File: src/rtl/trace_arb_pkg.sv
// Shared constants and types for the trace character arbiter.
package trace_arb_pkg;

  // ASCII framing characters seen by the cpu_checker parser.
  localparam logic [7:0] CHAR_CARET = 8'h5E;  // '^'
  localparam logic [7:0] CHAR_HASH  = 8'h23;  // '#'
  localparam logic [7:0] CHAR_FILL  = 8'h00;  // idle char, resets parser state

  // Checker verdict encodings (format_type / res_type).
  localparam logic [1:0] FMT_NONE = 2'd0;
  localparam logic [1:0] FMT_REG  = 2'd1;
  localparam logic [1:0] FMT_MEM  = 2'd2;

  typedef enum logic [0:0] {
    IDLE = 1'b0,
    LOCK = 1'b1
  } arb_state_e;

endpackage

File: src/rtl/rr_pick.sv
// Combinational round-robin first-one finder: searches req starting just after ptr,
// wrapping modulo N, and returns a one-hot grant plus its index.
module rr_pick #(
  parameter int unsigned N  = 4,
  parameter int unsigned SW = 2
) (
  input  logic [N-1:0]  req,
  input  logic [SW-1:0] ptr,
  output logic [N-1:0]  grant,
  output logic [SW-1:0] idx
);

  logic [SW-1:0] j;
  logic          found;

  // Walk offsets 1..N from ptr; the first requester wins.
  always_comb begin
    grant = '0;
    idx   = '0;
    found = 1'b0;
    j     = '0;
    for (int unsigned k = 1; k <= N; k++) begin
      j = SW'((32'(ptr) + k) % N);
      if (!found && req[j]) begin
        grant[j] = 1'b1;
        idx      = j;
        found    = 1'b1;
      end
    end
  end

endmodule

File: src/rtl/trace_char_arbiter.sv
// Shares one cpu_checker char parser between N trace sources. A source keeps the
// checker for a whole message ('#', bubble or MAX_LEN ends it); verdicts come back
// tagged with the source that produced them.
module trace_char_arbiter
  import trace_arb_pkg::*;
#(
  parameter int unsigned N       = 4,
  parameter int unsigned SW      = 2,
  parameter int unsigned MAX_LEN = 64,
  parameter logic [7:0]  FILL    = CHAR_FILL
) (
  input  logic            clk,
  input  logic            reset,
  input  logic [N-1:0]    req_valid,
  input  logic [8*N-1:0]  req_char,
  output logic [N-1:0]    req_ready,
  output logic [7:0]      chk_char,
  input  logic [1:0]      chk_format,
  output logic            res_valid,
  output logic [SW-1:0]   res_src,
  output logic [1:0]      res_type,
  output logic            abort_pulse
);

  localparam int unsigned LW = $clog2(MAX_LEN + 1);

  arb_state_e    state_q;
  logic [SW-1:0] owner_q;
  logic [SW-1:0] rr_ptr_q;
  logic [LW-1:0] len_q;
  logic          flush_q;   // forces one FILL cycle after a MAX_LEN release
  logic [7:0]    chk_char_q;
  logic          abort_q;
  logic          tag1_hash_q, tag2_hash_q;
  logic [SW-1:0] tag1_src_q, tag2_src_q;
  logic          res_valid_q;
  logic [SW-1:0] res_src_q;
  logic [1:0]    res_type_q;

  logic [N-1:0]  cand_grant;
  logic [SW-1:0] cand_idx;
  logic [SW-1:0] sel_idx;
  logic [7:0]    acc_char;
  logic          accept;
  logic          acc_hash;
  logic [7:0]    chars [N];

  for (genvar g = 0; g < N; g++) begin : g_unpack
    assign chars[g] = req_char[8*g +: 8];
  end

  rr_pick #(
    .N  (N),
    .SW (SW)
  ) u_rr_pick (
    .req   (req_valid),
    .ptr   (rr_ptr_q),
    .grant (cand_grant),
    .idx   (cand_idx)
  );

  // Ready/accept decode: candidate in IDLE, owner only while locked.
  always_comb begin
    req_ready = '0;
    sel_idx   = (state_q == LOCK) ? owner_q : cand_idx;
    if (state_q == LOCK) begin
      req_ready[owner_q] = 1'b1;
    end else if (!flush_q) begin
      req_ready = cand_grant;
    end
    accept   = |(req_valid & req_ready);
    acc_char = chars[sel_idx];
    acc_hash = accept && (acc_char == CHAR_HASH);
  end

  // Lock FSM, forwarded char, tag pipeline and registered result outputs.
  always_ff @(posedge clk) begin
    if (reset) begin
      state_q     <= IDLE;
      owner_q     <= '0;
      rr_ptr_q    <= SW'(N - 1);
      len_q       <= '0;
      flush_q     <= 1'b0;
      chk_char_q  <= FILL;
      abort_q     <= 1'b0;
      tag1_hash_q <= 1'b0;
      tag1_src_q  <= '0;
      tag2_hash_q <= 1'b0;
      tag2_src_q  <= '0;
      res_valid_q <= 1'b0;
      res_src_q   <= '0;
      res_type_q  <= FMT_NONE;
    end else begin
      chk_char_q  <= accept ? acc_char : FILL;
      abort_q     <= 1'b0;
      flush_q     <= 1'b0;
      tag1_hash_q <= acc_hash;
      tag1_src_q  <= sel_idx;
      tag2_hash_q <= tag1_hash_q;
      tag2_src_q  <= tag1_src_q;
      // A verdict without a matching tag is not ours to report.
      res_valid_q <= tag2_hash_q;
      res_src_q   <= tag2_hash_q ? tag2_src_q : '0;
      res_type_q  <= tag2_hash_q ? chk_format : FMT_NONE;

      unique case (state_q)
        IDLE: begin
          if (accept) begin
            rr_ptr_q <= cand_idx;
            if (!acc_hash) begin
              owner_q <= cand_idx;
              len_q   <= LW'(1);
              state_q <= LOCK;
            end
          end
        end
        LOCK: begin
          if (accept) begin
            len_q <= len_q + 1'b1;
            if (acc_hash) begin
              state_q <= IDLE;
            end else if (len_q == LW'(MAX_LEN - 1)) begin
              state_q <= IDLE;
              abort_q <= 1'b1;
              flush_q <= 1'b1;
            end
          end else begin
            // Owner bubbled: drop the message, FILL resets the parser.
            state_q <= IDLE;
            abort_q <= 1'b1;
          end
        end
        default: state_q <= IDLE;
      endcase
    end
  end

  assign chk_char    = chk_char_q;
  assign abort_pulse = abort_q;
  assign res_valid   = res_valid_q;
  assign res_src     = res_src_q;
  assign res_type    = res_type_q;

endmodule

File: config.mk
export PLATFORM = ihp-sg13g2
export DESIGN_NAME = trace_char_arbiter
export DESIGN_NICKNAME = d
export VERILOG_FILES = /design/src/rtl/trace_arb_pkg.sv /design/src/rtl/rr_pick.sv /design/src/rtl/trace_char_arbiter.sv
export SDC_FILE = /design/constraint.sdc
export NUM_CORES = 1
export LEC_CHECK = 0
export BUFFER_PORTS_ARGS = -buffer_cell sg13g2_buf_4
export CAP_MARGIN = 20
export CORE_MARGIN = 24
export CORE_UTILIZATION = 30
export DETAILED_ROUTE_END_ITERATION = 8
export GPL_TIMING_DRIVEN = 0
export HOLD_SLACK_MARGIN = 0.12
export SLEW_MARGIN = 20
export SYNTH_ARGS = -nofsm -noshare
export SYNTH_HDL_FRONTEND = slang
export SYNTH_SLANG_ARGS = --single-unit
export TNS_END_PERCENT = 100
File: constraint.sdc
create_clock -name clk -period 4.85 [get_ports clk]
set_clock_uncertainty 0.1 [all_clocks]
set_input_delay 0.2425 -clock clk [delete_from_list [all_inputs] [get_ports clk]]
set_output_delay 0.2425 -clock clk [all_outputs]
set_load 0.005 [all_outputs]
Yosys cells after proc, flatten, opt, wreduce, memory -nomap -nowiden
Cells that the tools add are included.
Storage, ports and cells
  register bits after elaboration: 33
  bits in latches: 0
  memory bits (writable): 0
  ROM bits: 0
  input bits: 40
  output and inout bits: 18
  logic and storage cells: 112
  memories kept: 0
Operators by class
  $add $sub $neg: 5
  multipliers: 0
  div/mod/pow operators: 0
  $lt $le $gt $ge: 11
  eq/ne operators: 5
  shifts and indexed selects: 0
  muxes and demuxes: 48
  bitwise operators: 9
  reduce and logical (&&, ||, !) cells: 20
Operator list (count)
  $mux W4: 6
  $mux W7: 3
  $mux W1: 20
  $bmux W8 S2: 1
  $mux W8: 2
  $lt A2 B3 Y1 const B: 5
  $pmux W7 S2: 1
  $or A4 B4 Y4: 3
  $demux W1 S2: 5
  $ge A2 B1 Y1 const B: 5
  $mux W2: 5
  $logic_and A1 B1 Y1: 9
  $bmux W1 S2: 4
  $eq A8 B6 Y1 const B: 1
  $add A7 B1 Y7 const B: 1
  $eq A7 B6 Y1 const B: 1
  $reduce_and A3 Y1: 2
  $reduce_or A2 Y1: 3
  $add A2 B1 Y2 const B: 2
  $add A2 B2 Y2 const B: 2
  $and A4 B4 Y4: 1
  $ne A2 B2 Y1 const B: 2
  $not A1 Y1: 4
  $reduce_or A4 Y1: 1
  7 further kinds: 9

Logic depth before layout (Yosys ltp)
Gate-level depths: netlist of run 1.
  depth in word-level cells: 23
  depth in mapped cells: 11
  gate-level depth less buffers: 8

Cells and area by module
Synthesis of run 1 repeated with hierarchy kept, for this count alone.
Unflattened totals
  cells, all modules: 226
  area, all modules: 3654.1 um^2
By module, submodules not included
  trace_char_arbiter: instances 1, cells each 189, area each 3323.9 um^2, sequential area each 1616.6 um^2
  rr_pick: instances 1, cells each 37, area each 330.2 um^2, sequential area each 0.0 um^2

Worst setup path after synthesis of run 1
OpenSTA, ideal clock, no wires.
  path kind: input port to flip-flop
  from: input port req_valid[3]
  to: register len_q[0]
  library setup time: 0.141 ns
  arrival time: 1.448 ns
  data required time: 4.609 ns
  setup slack: 3.161 ns
  stages: 11
  buffers on the path: 3
  cells stage by stage: buf_8 -> nor2b_2 -> nor3_2 -> o21ai_1 -> o21ai_1 -> buf_8 -> mux2_2 -> nand4_1 -> buf_4 -> o21ai_1 -> a221oi_1
On the way
  word-level cells in the longest chain between the ends: 21
  elaborated cells on any way between the ends: 43
  those cells by class: 4 x eq/ne; 25 x mux; 5 x bitwise; 9 x reduce/logical
Ends and longest elaborated chain
  from (decl): RTL line trace_char_arbiter.sv:14  | input logic [N-1:0] req_valid,
  $bmux W1 S2: RTL line rr_pick.sv:24  | if (!found && req[j]) begin
  $mux W1 (implied by the code): RTL line rr_pick.sv:24
  $mux W1: RTL line rr_pick.sv:24
  $logic_not A1 Y1: RTL line rr_pick.sv:24
  $logic_and A1 B1 Y1: RTL line rr_pick.sv:24
  $mux W1: RTL line rr_pick.sv:24
  $logic_not A1 Y1: RTL line rr_pick.sv:24
  $logic_and A1 B1 Y1: RTL line rr_pick.sv:24
  [4 not listed]
  $mux W2: RTL line trace_char_arbiter.sv:65  | sel_idx = (state_q == LOCK) ? owner_q : cand_idx;
  $not A2 Y3 (implied by the code): RTL line trace_char_arbiter.sv:72  | acc_char = chars[sel_idx];
  $bmux W8 S2: RTL line trace_char_arbiter.sv:72
  $mux W8 (implied by the code) (2 in a row): RTL line trace_char_arbiter.sv:72
  $eq A8 B6 Y1: RTL line trace_char_arbiter.sv:73  | acc_hash = accept && (acc_char == CHAR_HASH);
  $logic_and A1 B1 Y1: RTL line trace_char_arbiter.sv:73
  $ne A2 B2 Y1 (no line)
  $reduce_and A3 Y1 (no line) (*)
  to (signal assigned): RTL line trace_char_arbiter.sv:119  | len_q <= len_q + 1'b1;
  to (decl): RTL line trace_char_arbiter.sv:30  | logic [LW-1:0] len_q;
Every way passes the cells marked *; elsewhere a longest branch is shown, timed or not. The select of a mux whose other input is x is not followed.
A chain may end at the register's enable or synchronous reset.

Worst setup path after layout of run 1
  from: register rr_ptr_q[0]
  to: register flush_q
On the way
  word-level cells in the longest chain between the ends: 21
  elaborated cells on any way between the ends: 66
  those cells by class: 4 x add/sub; 8 x order compare; 1 x eq/ne; 34 x mux; 6 x bitwise; 13 x reduce/logical
Ends and longest elaborated chain
  from (decl): RTL line trace_char_arbiter.sv:29  | logic [SW-1:0] rr_ptr_q;
  from (signal assigned): RTL line trace_char_arbiter.sv:81  | rr_ptr_q <= SW'(N - 1);
  from (signal assigned): RTL line trace_char_arbiter.sv:109  | rr_ptr_q <= cand_idx;
  $add A2 B1 Y2: RTL line rr_pick.sv:23  | j = SW'((32'(ptr) + k) % N);
  $bmux W1 S2: RTL line rr_pick.sv:24
  $mux W1 (implied by the code): RTL line rr_pick.sv:24
  $mux W1: RTL line rr_pick.sv:24
  $logic_not A1 Y1: RTL line rr_pick.sv:24
  $logic_and A1 B1 Y1: RTL line rr_pick.sv:24
  $mux W1: RTL line rr_pick.sv:24
  $logic_not A1 Y1: RTL line rr_pick.sv:24
  [4 not listed]
  $mux W2: RTL line rr_pick.sv:24
  $mux W2: RTL line trace_char_arbiter.sv:65
  $not A2 Y3 (implied by the code): RTL line trace_char_arbiter.sv:72
  $bmux W8 S2: RTL line trace_char_arbiter.sv:72
  $mux W8 (implied by the code) (2 in a row): RTL line trace_char_arbiter.sv:72
  $eq A8 B6 Y1: RTL line trace_char_arbiter.sv:73
  $logic_and A1 B1 Y1: RTL line trace_char_arbiter.sv:73
  $mux W1
  to (signal assigned): RTL line trace_char_arbiter.sv:83  | flush_q <= 1'b0;
  to (signal assigned): RTL line trace_char_arbiter.sv:96  | flush_q <= 1'b0;
  to (signal assigned): RTL line trace_char_arbiter.sv:125  | flush_q <= 1'b1;
  to (decl): RTL line trace_char_arbiter.sv:31  | logic flush_q;
Several ways; a longest one is shown, not always the timed one. The select of a mux whose other input is x is not followed.

==> impl_results.md, run 1 <==
* Critical R2R Launch: rr_ptr_q[0]
* R2R setup slack at between 2 and 2.5 ns
* Initial antenna violation count at 0
* Leakage at 477 nW
* # port buffers at 56
* CTS tree: built
* Setup CP Type: reg2reg
* PwrDens at 197 nW/µm²
* Metal3 Routed Length at roughly 3.6 mm
* WL Metal4 at about 110 µm
* Root Buffer: buf_4
* Delay-heaviest family, CP: buffers and inverters
* Antenna Cells at 0
* Via Count at 1,944
* Share of layout cells above drive strength 1 at 0.233
* Slew headroom at 0.864
* Final worst path period need at 2.41 ns
* CP max stage cell: mux4_1
* Placed insts at 334
* Final setup viols at 0
* Max cap viols at 0
* Initial core utilization at 0.308
* Tap Count at 0
* Area delta synth->final at 35.3%
* Crit path buffers/inverters at 5
* Dpl hpwl at between 6 and 7 mm
* Crit-path most repeated cell: buf_1
* # rows at 29
* Nets@finish at 387
* Vias in the first global route at between 2,000 and 2,500
* RSZ-0062 raised after global routing: no
* Max-fanout violation count at 0
* CTS max path bufs at 2
* Setup crit end kind: register
* Worst-path clk slew at 0.04 ns
* Die area at roughly 26,000 µm²
* Startpoint types: register
* 1st-pass router iterations at 4
* Core ar. at 12,300 µm²
* CP Cell Sequence: nor2b_1 -> a221oi_1 -> a21o_1 -> buf_2 -> buf_8 -> buf_1 -> mux4_1 -> nand4_1 -> buf_4 -> buf_1 -> nand2b_1 -> nor4_1
* Drt total wl at between 8 and 9 mm
* Register area share after synthesis at 0.428
* Routability congestion estimate at about 0.56
* Commonest cells after routing, fill and taps aside: buf_4, dfrbpq_1, tiehi
* Hold endpoint: res_src[1]
* Wire per inst at roughly 23 µm
* Syn Inst Count at 234
* GRT Util Overall at 0.0443
* Crit Path Max Fanout at 8
* Clk Latency, worst-skew pair at 0.22 ns
* Largest net degree at the start of global routing at 9
* Least-Margin Pin Slew at approximately 0.34 ns
* HP Class: reg2reg
* First-pass GRT wire length at 13.0 mm
* Max-slew violations at 0
* Die width at 160 µm
* Ys Warns at 1
* Leading cell type in the layout, fill and taps excluded: buf_4
* Initial DRC Count at a little under 100
* Status: complete, no violations
* CP Data Required Time at between 4 and 5 ns
* Crit share post-route at 0.498
* Cts bufs inserted at 9
* Placed cell areas at between 4000 and 5000 µm²
* H-tree lvl count at 3
* Grt total ovfl at 0
* FF+latch count, synth at 33
* Crit path largest cell delay at ~0.36 ns
* Distinct cell type count after synthesis at 32
* DRT antenna net count at 0
* Worst Hold Path Cells at 1
* Non-filler cells, final at around 350
* Clock tree sinks at 33
* R2r endpoint: flush_q
* Worst reg-to-reg path cell count at 12
* Peak supply drop at between 1 and 1.5 mV
* Number of remaining DRC errors at 0
* I/O pin total at 58
* Critical hold path startpoint: tag2_src_q[1]
* Fin area at 5110 µm²
* Post_cts resized at 0
* Post-Syn Area at roughly 3800 µm²
* Via-to-Cell Ratio at ~5.5
* CP Launch Point: rr_ptr_q[0]
* Critical Path AT at about 2.4 ns
* Final setup TNS at 0 ns
* Fmax at between 400 and 500 MHz
* Hold Vio Cnt, Final at 0
* Die Ht at between 150 and 200 µm
* Syn_area_per_cell at about 16 µm²
* WL Metal2 at between 4 and 5 mm
==> power breakdown <==
group          switching [W]  internal [W]  total [W]
clock              0.0000682     0.0000722   0.000141
combinational       0.000177      0.000230   0.000407
sequential         0.0000179      0.000439   0.000457
total               0.000263      0.000742    0.00100
==> stage by stage <==
| stage | util | hold WS (ns) | total power, W | worst slack, ns |
|---|---|---|---|---|
| after global placement | 0.393 | 0.149 | 0.000852 | 2.85 |
| after detailed placement | 0.400 | 0.147 | 0.000869 | 2.22 |
| final | 0.417 | 0.158 | 0.00100 | 2.44 |
| after CTS | 0.417 | 0.162 | 0.00101 | 2.39 |
| after global routing | 0.417 | 0.164 | 0.00107 | 2.22 |
| after floorplan | - | 0.144 | 0.000738 | 3.16 |
==> how the worst max path moves through the flow <==
stage | to | slack (ns) | cells past startpoint
after CTS | flush_q | 2.39 | 12
after floorplan | len_q[0] | 3.16 | 11
after global routing | flush_q | 2.22 | 12
after detailed placement | flush_q | 2.22 | 15
after global placement | flush_q | 2.85 | 12
final | flush_q | 2.44 | 12
==> logic make-up (layout without fill, tap and decap cells) <==
kind of cell / count (synthesis) / count (layout) / synth area share
other cells: 1 / 33 / 0.00192
flops: 33 / 33 / 0.428
compound gates: 39 / 39 / 0.104
mux: 12 / 12 / 0.106
buf+inv: 28 / 114 / 0.0658
simple gates: 121 / 121 / 0.294
==> state kept, by name, summed over array words and instances, names as in the netlist, 2 cells and up <==
signal	cells
chk_char	8
len_q	7
owner_q	2
res_src	2
res_type	2
rr_ptr_q	2
tag1_src_q	2
tag2_src_q	2
==> synthesized netlist by cell type <==
cell | count | share of area
nand2_1 | 23 | 0.044
and2_1 | 8 | 0.019
nand2b_1 | 12 | 0.029
nand3b_1 | 2 | 0.0067
a21o_1 | 2 | 0.0067
buf_2 | 2 | 0.0048
mux2_2 | 2 | 0.011
or2_1 | 4 | 0.0096
and3_1 | 2 | 0.0067
nor3_1 | 10 | 0.024
and4_1 | 1 | 0.0038
buf_1 | 4 | 0.0077
buf_4 | 3 | 0.012
a221oi_1 | 4 | 0.015
inv_1 | 16 | 0.023
nor2_1 | 23 | 0.044
o21ai_1 | 21 | 0.050
a22oi_1 | 6 | 0.017
dfrbpq_1 | 33 | 0.43
tiehi | 1 | 0.0019
nor2b_2 | 1 | 0.0034
nand2b_2 | 1 | 0.0038
nor2b_1 | 12 | 0.029
nor3_2 | 1 | 0.0043
nor4_2 | 4 | 0.023
nand4_1 | 4 | 0.012
mux2_1 | 1 | 0.0048
mux4_1 | 9 | 0.091
nor4_1 | 1 | 0.0029
buf_8 | 3 | 0.019
nand3_1 | 12 | 0.029
a21oi_1 | 6 | 0.014
==> timing repair <==
item                      4_1_cts  5_1_grt
setup buffers                   0        0
hold buffers                    2        0
hold endpoints to repair        2        0
==> layer usage <==
layer | GRT usage | part of all wire | vias to the layer above
Metal5 | 0 | 0.00075 | -
Metal4 | 0 | 0.014 | 2
Metal3 | 0.0743 | 0.45 | 30
Metal2 | 0.106 | 0.54 | 863
Metal1 | - | - | 1049
==> cell type report <==
cell class                      count  area, µm²
Buffer                             12        161
Clock buffer                        9        131
Clock inverter                      7       38.1
Fill cell                         762       7150
Inverter                           16       87.1
Multi-Input combinational cell    172       1910
Sequential cell                    33       1620
Tie cell                           33        240
Timing Repair Buffer               70        933
(Power assumes the default switching activity.)
==> inputs of run 2 (changes only) <==
Clock period 4.85 ns to 2.5 ns, I/O delays scaled along.
==> run 2 against run 1 <==
Against the previous run:
- critical path depth rose by 1
- sequential share of layout area decreased by 1.3 points
- critical path type unchanged
- via count up 2.0%
- critical endpoint unchanged
==> impl_results.md, run 2 (synthesis results as in run 1) <==
* Max-fanout violation count at 0 (unchanged)
* Worst Hold Path Cells at 3 (was 1)
* RSZ-0062 raised after global routing: no (unchanged)
* Area delta synth->final at 41.0% (was 35.3%)
* Max reg flops at 8 (unchanged)
* Clk Latency, worst-skew pair at 0.22 ns (about the same)
* Slew headroom at 0.908 (was 0.864)
* Final worst path period need at 2.30 ns (was 2.41 ns)
* Root Buffer: buf_4 (unchanged)
* Setup ws final at 0.197 ns (was 2.44 ns)
* DRT antenna net count at 0 (unchanged)
* Clock tree sinks at 33 (unchanged)
* Place WS at -0.00945 ns (was 2.22 ns)
* Via-to-Cell Ratio at 5.42 (was 5.52)
* WL Metal4 at 67 µm (was 110 µm)
* HP Class: in2reg (was reg2reg)
* R2R setup slack at 0.20 ns (was 2.44 ns)
* WL Metal2 at 4.51 mm (was 4.31 mm)
* Worst reg-to-reg path cell count at 13 (was 12)
* CTS max path bufs at 2 (unchanged)
* Drt total wl at 8.23 mm (was 8.05 mm)
* Setup CP Type: reg2reg (unchanged)
* Leakage at 468 nW (was 477 nW)
* Internal Power at 0.00150 W (was 0.000742 W)
* GRT Util Overall at 0.0448 (was 0.0443)
* Antenna Cells at 0 (unchanged)
* Core ar. at 12,300 µm² (unchanged)
* Routability congestion estimate at 0.562 (unchanged)
* CTS tree: built (unchanged)
* # rows at 29 (unchanged)
* Fmax at 434 MHz (was 414 MHz)
* Critical hold path startpoint: req_char[15] (was tag2_src_q[1])
* Tap Count at 0 (unchanged)
* Crit share post-route at 0.921 (was 0.498)
* CP Launch Point: rr_ptr_q[0] (unchanged)
* PwrDens at 379 nW/µm² (was 197 nW/µm²)
* # port buffers at 56 (unchanged)
* Nets@finish at 401 (was 387)
* First-pass GRT wire length at 13.2 mm (was 13.0 mm)
* Startpoint types: register (unchanged)
* Switching power share of the total at 0.257 (was 0.262)
* Max-slew violations at 0 (unchanged)
* Peak supply drop at 2.86 mV (was 1.27 mV)
* Wire per inst at 22.5 µm (was 22.9 µm)
* Largest net degree at the start of global routing at 9 (unchanged)
* Initial core utilization at 0.308 (unchanged)
* Max cap viols at 0 (unchanged)
* Die area at 25,700 µm² (unchanged)
* Critical Path AT at 2.27 ns (was 2.38 ns)
* Crit Path Max Fanout at 8 (unchanged)
* Reg power frac at 0.439 (was 0.455)
* Grt total ovfl at 0 (unchanged)
* Comb pwr share at 0.426 (was 0.405)
* Worst-path clk slew at 0.04 ns (about the same)
* Initial DRC Count at 104 (was 97)
* Status: complete, no violations (unchanged)
* Metal3 Routed Length at 3.65 mm (was 3.62 mm)
* Hold Vio Cnt, Final at 0 (unchanged)
* Cts bufs inserted at 9 (unchanged)
* 1st-pass router iterations at 4 (unchanged)
* Commonest cells after routing, fill and taps aside: buf_4, dfrbpq_1, tiehi (unchanged)
* Share of layout cells above drive strength 1 at 0.230 (was 0.233)
* Die Ht at 160 µm (unchanged)
* CP Data Required Time at 2.46 ns (was 4.81 ns)
* Total Power at 0.00202 W (was 0.00100 W)
* Final setup viols at 0 (unchanged)
* Via Count at 1,982 (was 1,944)
* Dpl hpwl at 6.60 mm (unchanged)
* I/O pin total at 58 (unchanged)
* Vias in the first global route at 2,087 (was 2,053)
* Number of remaining DRC errors at 0 (unchanged)
* Hold endpoint: chk_char[7] (was res_src[1])
* Setup crit end kind: register (unchanged)
* Switching power at 0.000519 W (was 0.000263 W)
* Critical R2R Launch: rr_ptr_q[0] (unchanged)
* H-tree lvl count at 3 (unchanged)
* Initial antenna violation count at 0 (unchanged)
* Clock share of power at 0.135 (was 0.140)
* Final setup TNS at 0 ns (unchanged)
* Die width at 160 µm (unchanged)
* R2r endpoint: flush_q (unchanged)
* Leading cell type in the layout, fill and taps excluded: buf_4 (unchanged)
* Least-Margin Pin Slew at 0.230 ns (was 0.342 ns)
run 2: repair_timing:
action,CTS,global route
setup buffers,0,2
hold buffers,8,6
hold endpoints to repair,9,3
setup endpoints to repair,0,8
gates resized for setup,0,1
run 2: through the flow:
stage | hold WS (ns) | instances | util | cell area (µm²)
2_1_floorplan | 0.112 | 266 | - | 4010
3_3_place_gp | 0.149 | 322 | 0.393 | 4820
3_5_place_dp | 0.147 | 334 | 0.400 | 4910
4_1_cts | 0.121 | 358 | 0.425 | 5210
5_1_grt | 0.122 | 366 | 0.434 | 5330
6_report | 0.133 | 366 | 0.434 | 5330
run 2: cell type report:
class,count,area [µm²]
Fill cell,749,6930
Multi-Input combinational cell,172,1910
Sequential cell,33,1620
Timing Repair Buffer,84,1150
Tie cell,33,240
Buffer,12,161
Clock buffer,9,131
Inverter,16,87.1
Clock inverter,7,38.1
run 2: power groups by stage:
stage	Sequential [W]	Clock [W]	Combinational [W]
after floorplan	0.000887	0	0.000543
after global placement	0.000895	0	0.000758
after detailed placement	0.000896	0	0.000790
after CTS	0.000887	0.000285	0.000821
after global routing	0.000896	0.000309	0.000935
final	0.000887	0.000273	0.000861
run 2: worst max path at each step:
stage,slack [ns],endpoint
after detailed placement,-0.009,flush_q
after global routing,0.04,flush_q
after floorplan,0.85,len_q[0]
final,0.20,flush_q
after CTS,0.04,flush_q
after global placement,0.55,flush_q
run 2: worst max-delay path, stage by stage (launching register included):
cell and delay, ns:
dfrbpq_1 0.25, nand2b_2 0.15, and3_1 0.13, o21ai_1 0.10, o21ai_1 0.13, buf_2 0.12, buf_8 0.08, buf_1 0.20
mux2_2 0.25, nand4_1 0.06, buf_4 0.10, buf_1 0.20, nand2b_1 0.12, nor4_1 0.16
run 2: per-layer routing:
metal	global-route usage	vias to the layer above	share of wire
Metal3	0.0745	23	0.44
Metal5	0	-	0
Metal4	0	0	0.0081
Metal2	0.108	880	0.55
Metal1	-	1079	-
==> inputs of run 3 (changes only) <==
Settings changed: GPL_TIMING_DRIVEN 0 to not set.
==> run 3 against run 2 <==
Against the previous run:
- sequential power up 0.8%
- critical path depth down 3
- cell area down 3.9%
- largest power group unchanged
- global-route usage down 0.22 points
- hold slack better by 0.0026 ns
- core utilization down 1.7 points
==> impl_results.md, run 3 (synthesis results as in run 1) <==
* Drt total wl at 8.02 mm (was 8.23 mm)
* Setup CP Type: reg2reg (unchanged)
* DRT antenna net count at 0 (unchanged)
* Final worst path period need at 2.21 ns (was 2.30 ns)
* Dpl hpwl at 6.43 mm (was 6.60 mm)
* Critical Path AT at 2.21 ns (was 2.27 ns)
* Status: complete, no violations (unchanged)
* CP Data Required Time at 2.50 ns (was 2.46 ns)
* FF+latch area at 1620 µm² (unchanged)
* Area delta synth->final at 35.5% (was 41.0%)
* Grt total ovfl at 0 (unchanged)
* Crit Path Max Fanout at 7 (was 8)
* I/O pin total at 58 (unchanged)
* Max-fanout violation count at 0 (unchanged)
* Clock tree sinks at 33 (unchanged)
* Via Count at 1,912 (was 1,982)
* Number of remaining DRC errors at 0 (unchanged)
* Slew headroom at 0.856 (was 0.908)
* Antenna Cells at 0 (unchanged)
* H-tree lvl count at 3 (unchanged)
* Die area at 25,700 µm² (unchanged)
* Commonest cells after routing, fill and taps aside: buf_4, dfrbpq_1, tiehi (unchanged)
* Cell depth of the worst setup path at 10 (was 13)
* # rows at 29 (unchanged)
* Post_cts resized at 0 (unchanged)
* Peak supply drop at 6.12 mV (was 2.86 mV)
* Root Buffer: buf_4 (unchanged)
* Cts bufs inserted at 9 (unchanged)
* Setup crit end kind: register (unchanged)
* Worst Hold Path Cells at 3 (unchanged)
* Critical R2R Launch: rr_ptr_q[0] (unchanged)
* HP Class: in2reg (unchanged)
* Core ar. at 12,300 µm² (unchanged)
* Fill cell count at 777 (was 749)
* CTS max path bufs at 2 (unchanged)
* PwrDens at 375 nW/µm² (was 379 nW/µm²)
* Die width at 160 µm (unchanged)
* Crit share post-route at 0.883 (was 0.921)
* Max reg flops at 8 (unchanged)
* Leakage at 472 nW (was 468 nW)
* Delay-heaviest family, CP: simple AND/OR/NAND/NOR gates (was buffers and inverters)
* Vias in the first global route at 1,965 (was 2,087)
* Leading cell type in the layout, fill and taps excluded: buf_4 (unchanged)
* # port buffers at 57 (was 56)
* Initial antenna violation count at 0 (unchanged)
* WHS at 0.136 ns (was 0.133 ns)
* Routability congestion estimate at 0.582 (was 0.562)
* Via-to-Cell Ratio at 5.45 (was 5.42)
* Crit path buffers/inverters at 2 (was 5)
* Least-Margin Pin Slew at 0.360 ns (was 0.230 ns)
* CP Launch Point: rr_ptr_q[0] (unchanged)
* Tap Count at 0 (unchanged)
* Placed cell areas at 4770 µm² (was 4910 µm²)
* CTS tree: built (unchanged)
* Startpoint types: register (unchanged)
* Critical hold path startpoint: req_char[15] (unchanged)
* Nets@finish at 386 (was 401)
* CP Cell Sequence: nand2b_2 -> and3_1 -> o21ai_1 -> o21ai_1 -> buf_1 -> mux2_2 -> nand4_1 -> buf_1 -> nor4_2 -> nand2b_1 (was nand2b_2 -> and3_1 -> o21ai_1 -> o21ai_1 -> buf_2 -> buf_8 -> buf_1 -> mux2_2 -> nand4_1 -> buf_4 -> buf_1 -> nand2b_1 -> nor4_1)
* Worst-path clk slew at 0.04 ns (about the same)
* Wire per inst at 22.8 µm (was 22.5 µm)
* 1st-pass router iterations at 4 (unchanged)
* Clk Latency, worst-skew pair at 0.22 ns (about the same)
* Largest net degree at the start of global routing at 9 (unchanged)
* Die Ht at 160 µm (unchanged)
* GRT Util Overall at 0.0426 (was 0.0448)
* Final setup TNS at 0 ns (unchanged)
* Total Power at 0.00192 W (was 0.00202 W)
* First-pass GRT wire length at 12.4 mm (was 13.2 mm)
* Crit path largest cell delay at 0.33 ns (was 0.25 ns)
* Hold Vio Cnt, Final at 0 (unchanged)
* Max-slew violations at 0 (unchanged)
* Share of layout cells above drive strength 1 at 0.214 (was 0.230)
* Initial DRC Count at 108 (was 104)
* Max cap viols at 0 (unchanged)
* Final setup viols at 0 (unchanged)
* Area of the multi-input gates at 1910 µm² (unchanged)
* Fmax at 453 MHz (was 434 MHz)
* Fin area at 5120 µm² (was 5330 µm²)
* Worst reg-to-reg path cell count at 10 (was 13)
* CP max stage cell: o21ai_1 (was dfrbpq_1)
* Initial core utilization at 0.308 (unchanged)
* RSZ-0062 raised after global routing: no (unchanged)
==> run 3: worst min-delay path, delay by kind of cell <==
kind / cells / cell delay, ns
buf+inv: 1 / 0.06
simple gates: 1 / 0.07
mux: 1 / 0.17
==> run 3: per-stage QoR <==
step,std cells,setup slack [ns],utilization
2_1_floorplan,266,0.845,-
3_3_place_gp,324,0.407,0.389
3_5_place_dp,324,0.339,0.389
4_1_cts,345,0.326,0.410
5_1_grt,351,0.145,0.417
6_report,351,0.292,0.417
==> run 3: timing repair <==
| item | CTS | global route |
|---|---|---|
| hold buffers | 5 | 6 |
| setup buffers | 0 | 0 |
| setup endpoints to repair | 0 | 0 |
| endpoints found under the hold margin | 8 | 3 |
==> run 3: worst paths after layout <==
kind / end / slack, ns
min reg2reg: res_src[0] / 0.16
max: len_q[1] / 0.29
min: chk_char[7] / 0.14
max reg2reg: len_q[1] / 0.29
==> run 3: layout make-up <==
class,instances,share of cell area
multi-input combinational,172,0.372
clock buffer,9,0.0255
tie,33,0.0468
timing repair buffer,81,0.215
inverter,16,0.0170
clock inverter,7,0.00744
sequential,33,0.316
==> run 3: routing by layer <==
| layer | GRT usage | wire length, µm | part of all wire | vias up |
|---|---|---|---|---|
| Metal1 | - | - | - | 1048 |
| Metal2 | 0.103 | 4250 | 0.53 | 839 |
| Metal3 | 0.0712 | 3660 | 0.46 | 25 |
| Metal4 | 0 | 118 | 0.015 | 0 |
| Metal5 | 0 | 0 | 0 | - |
==> run 3: power by group <==
| group | internal, W | total (W) | switching (W) |
|---|---|---|---|
| sequential | 0.000852 | 0.000894 | 0.0000414 |
| combinational | 0.000431 | 0.000758 | 0.000326 |
| clock | 0.000140 | 0.000268 | 0.000127 |
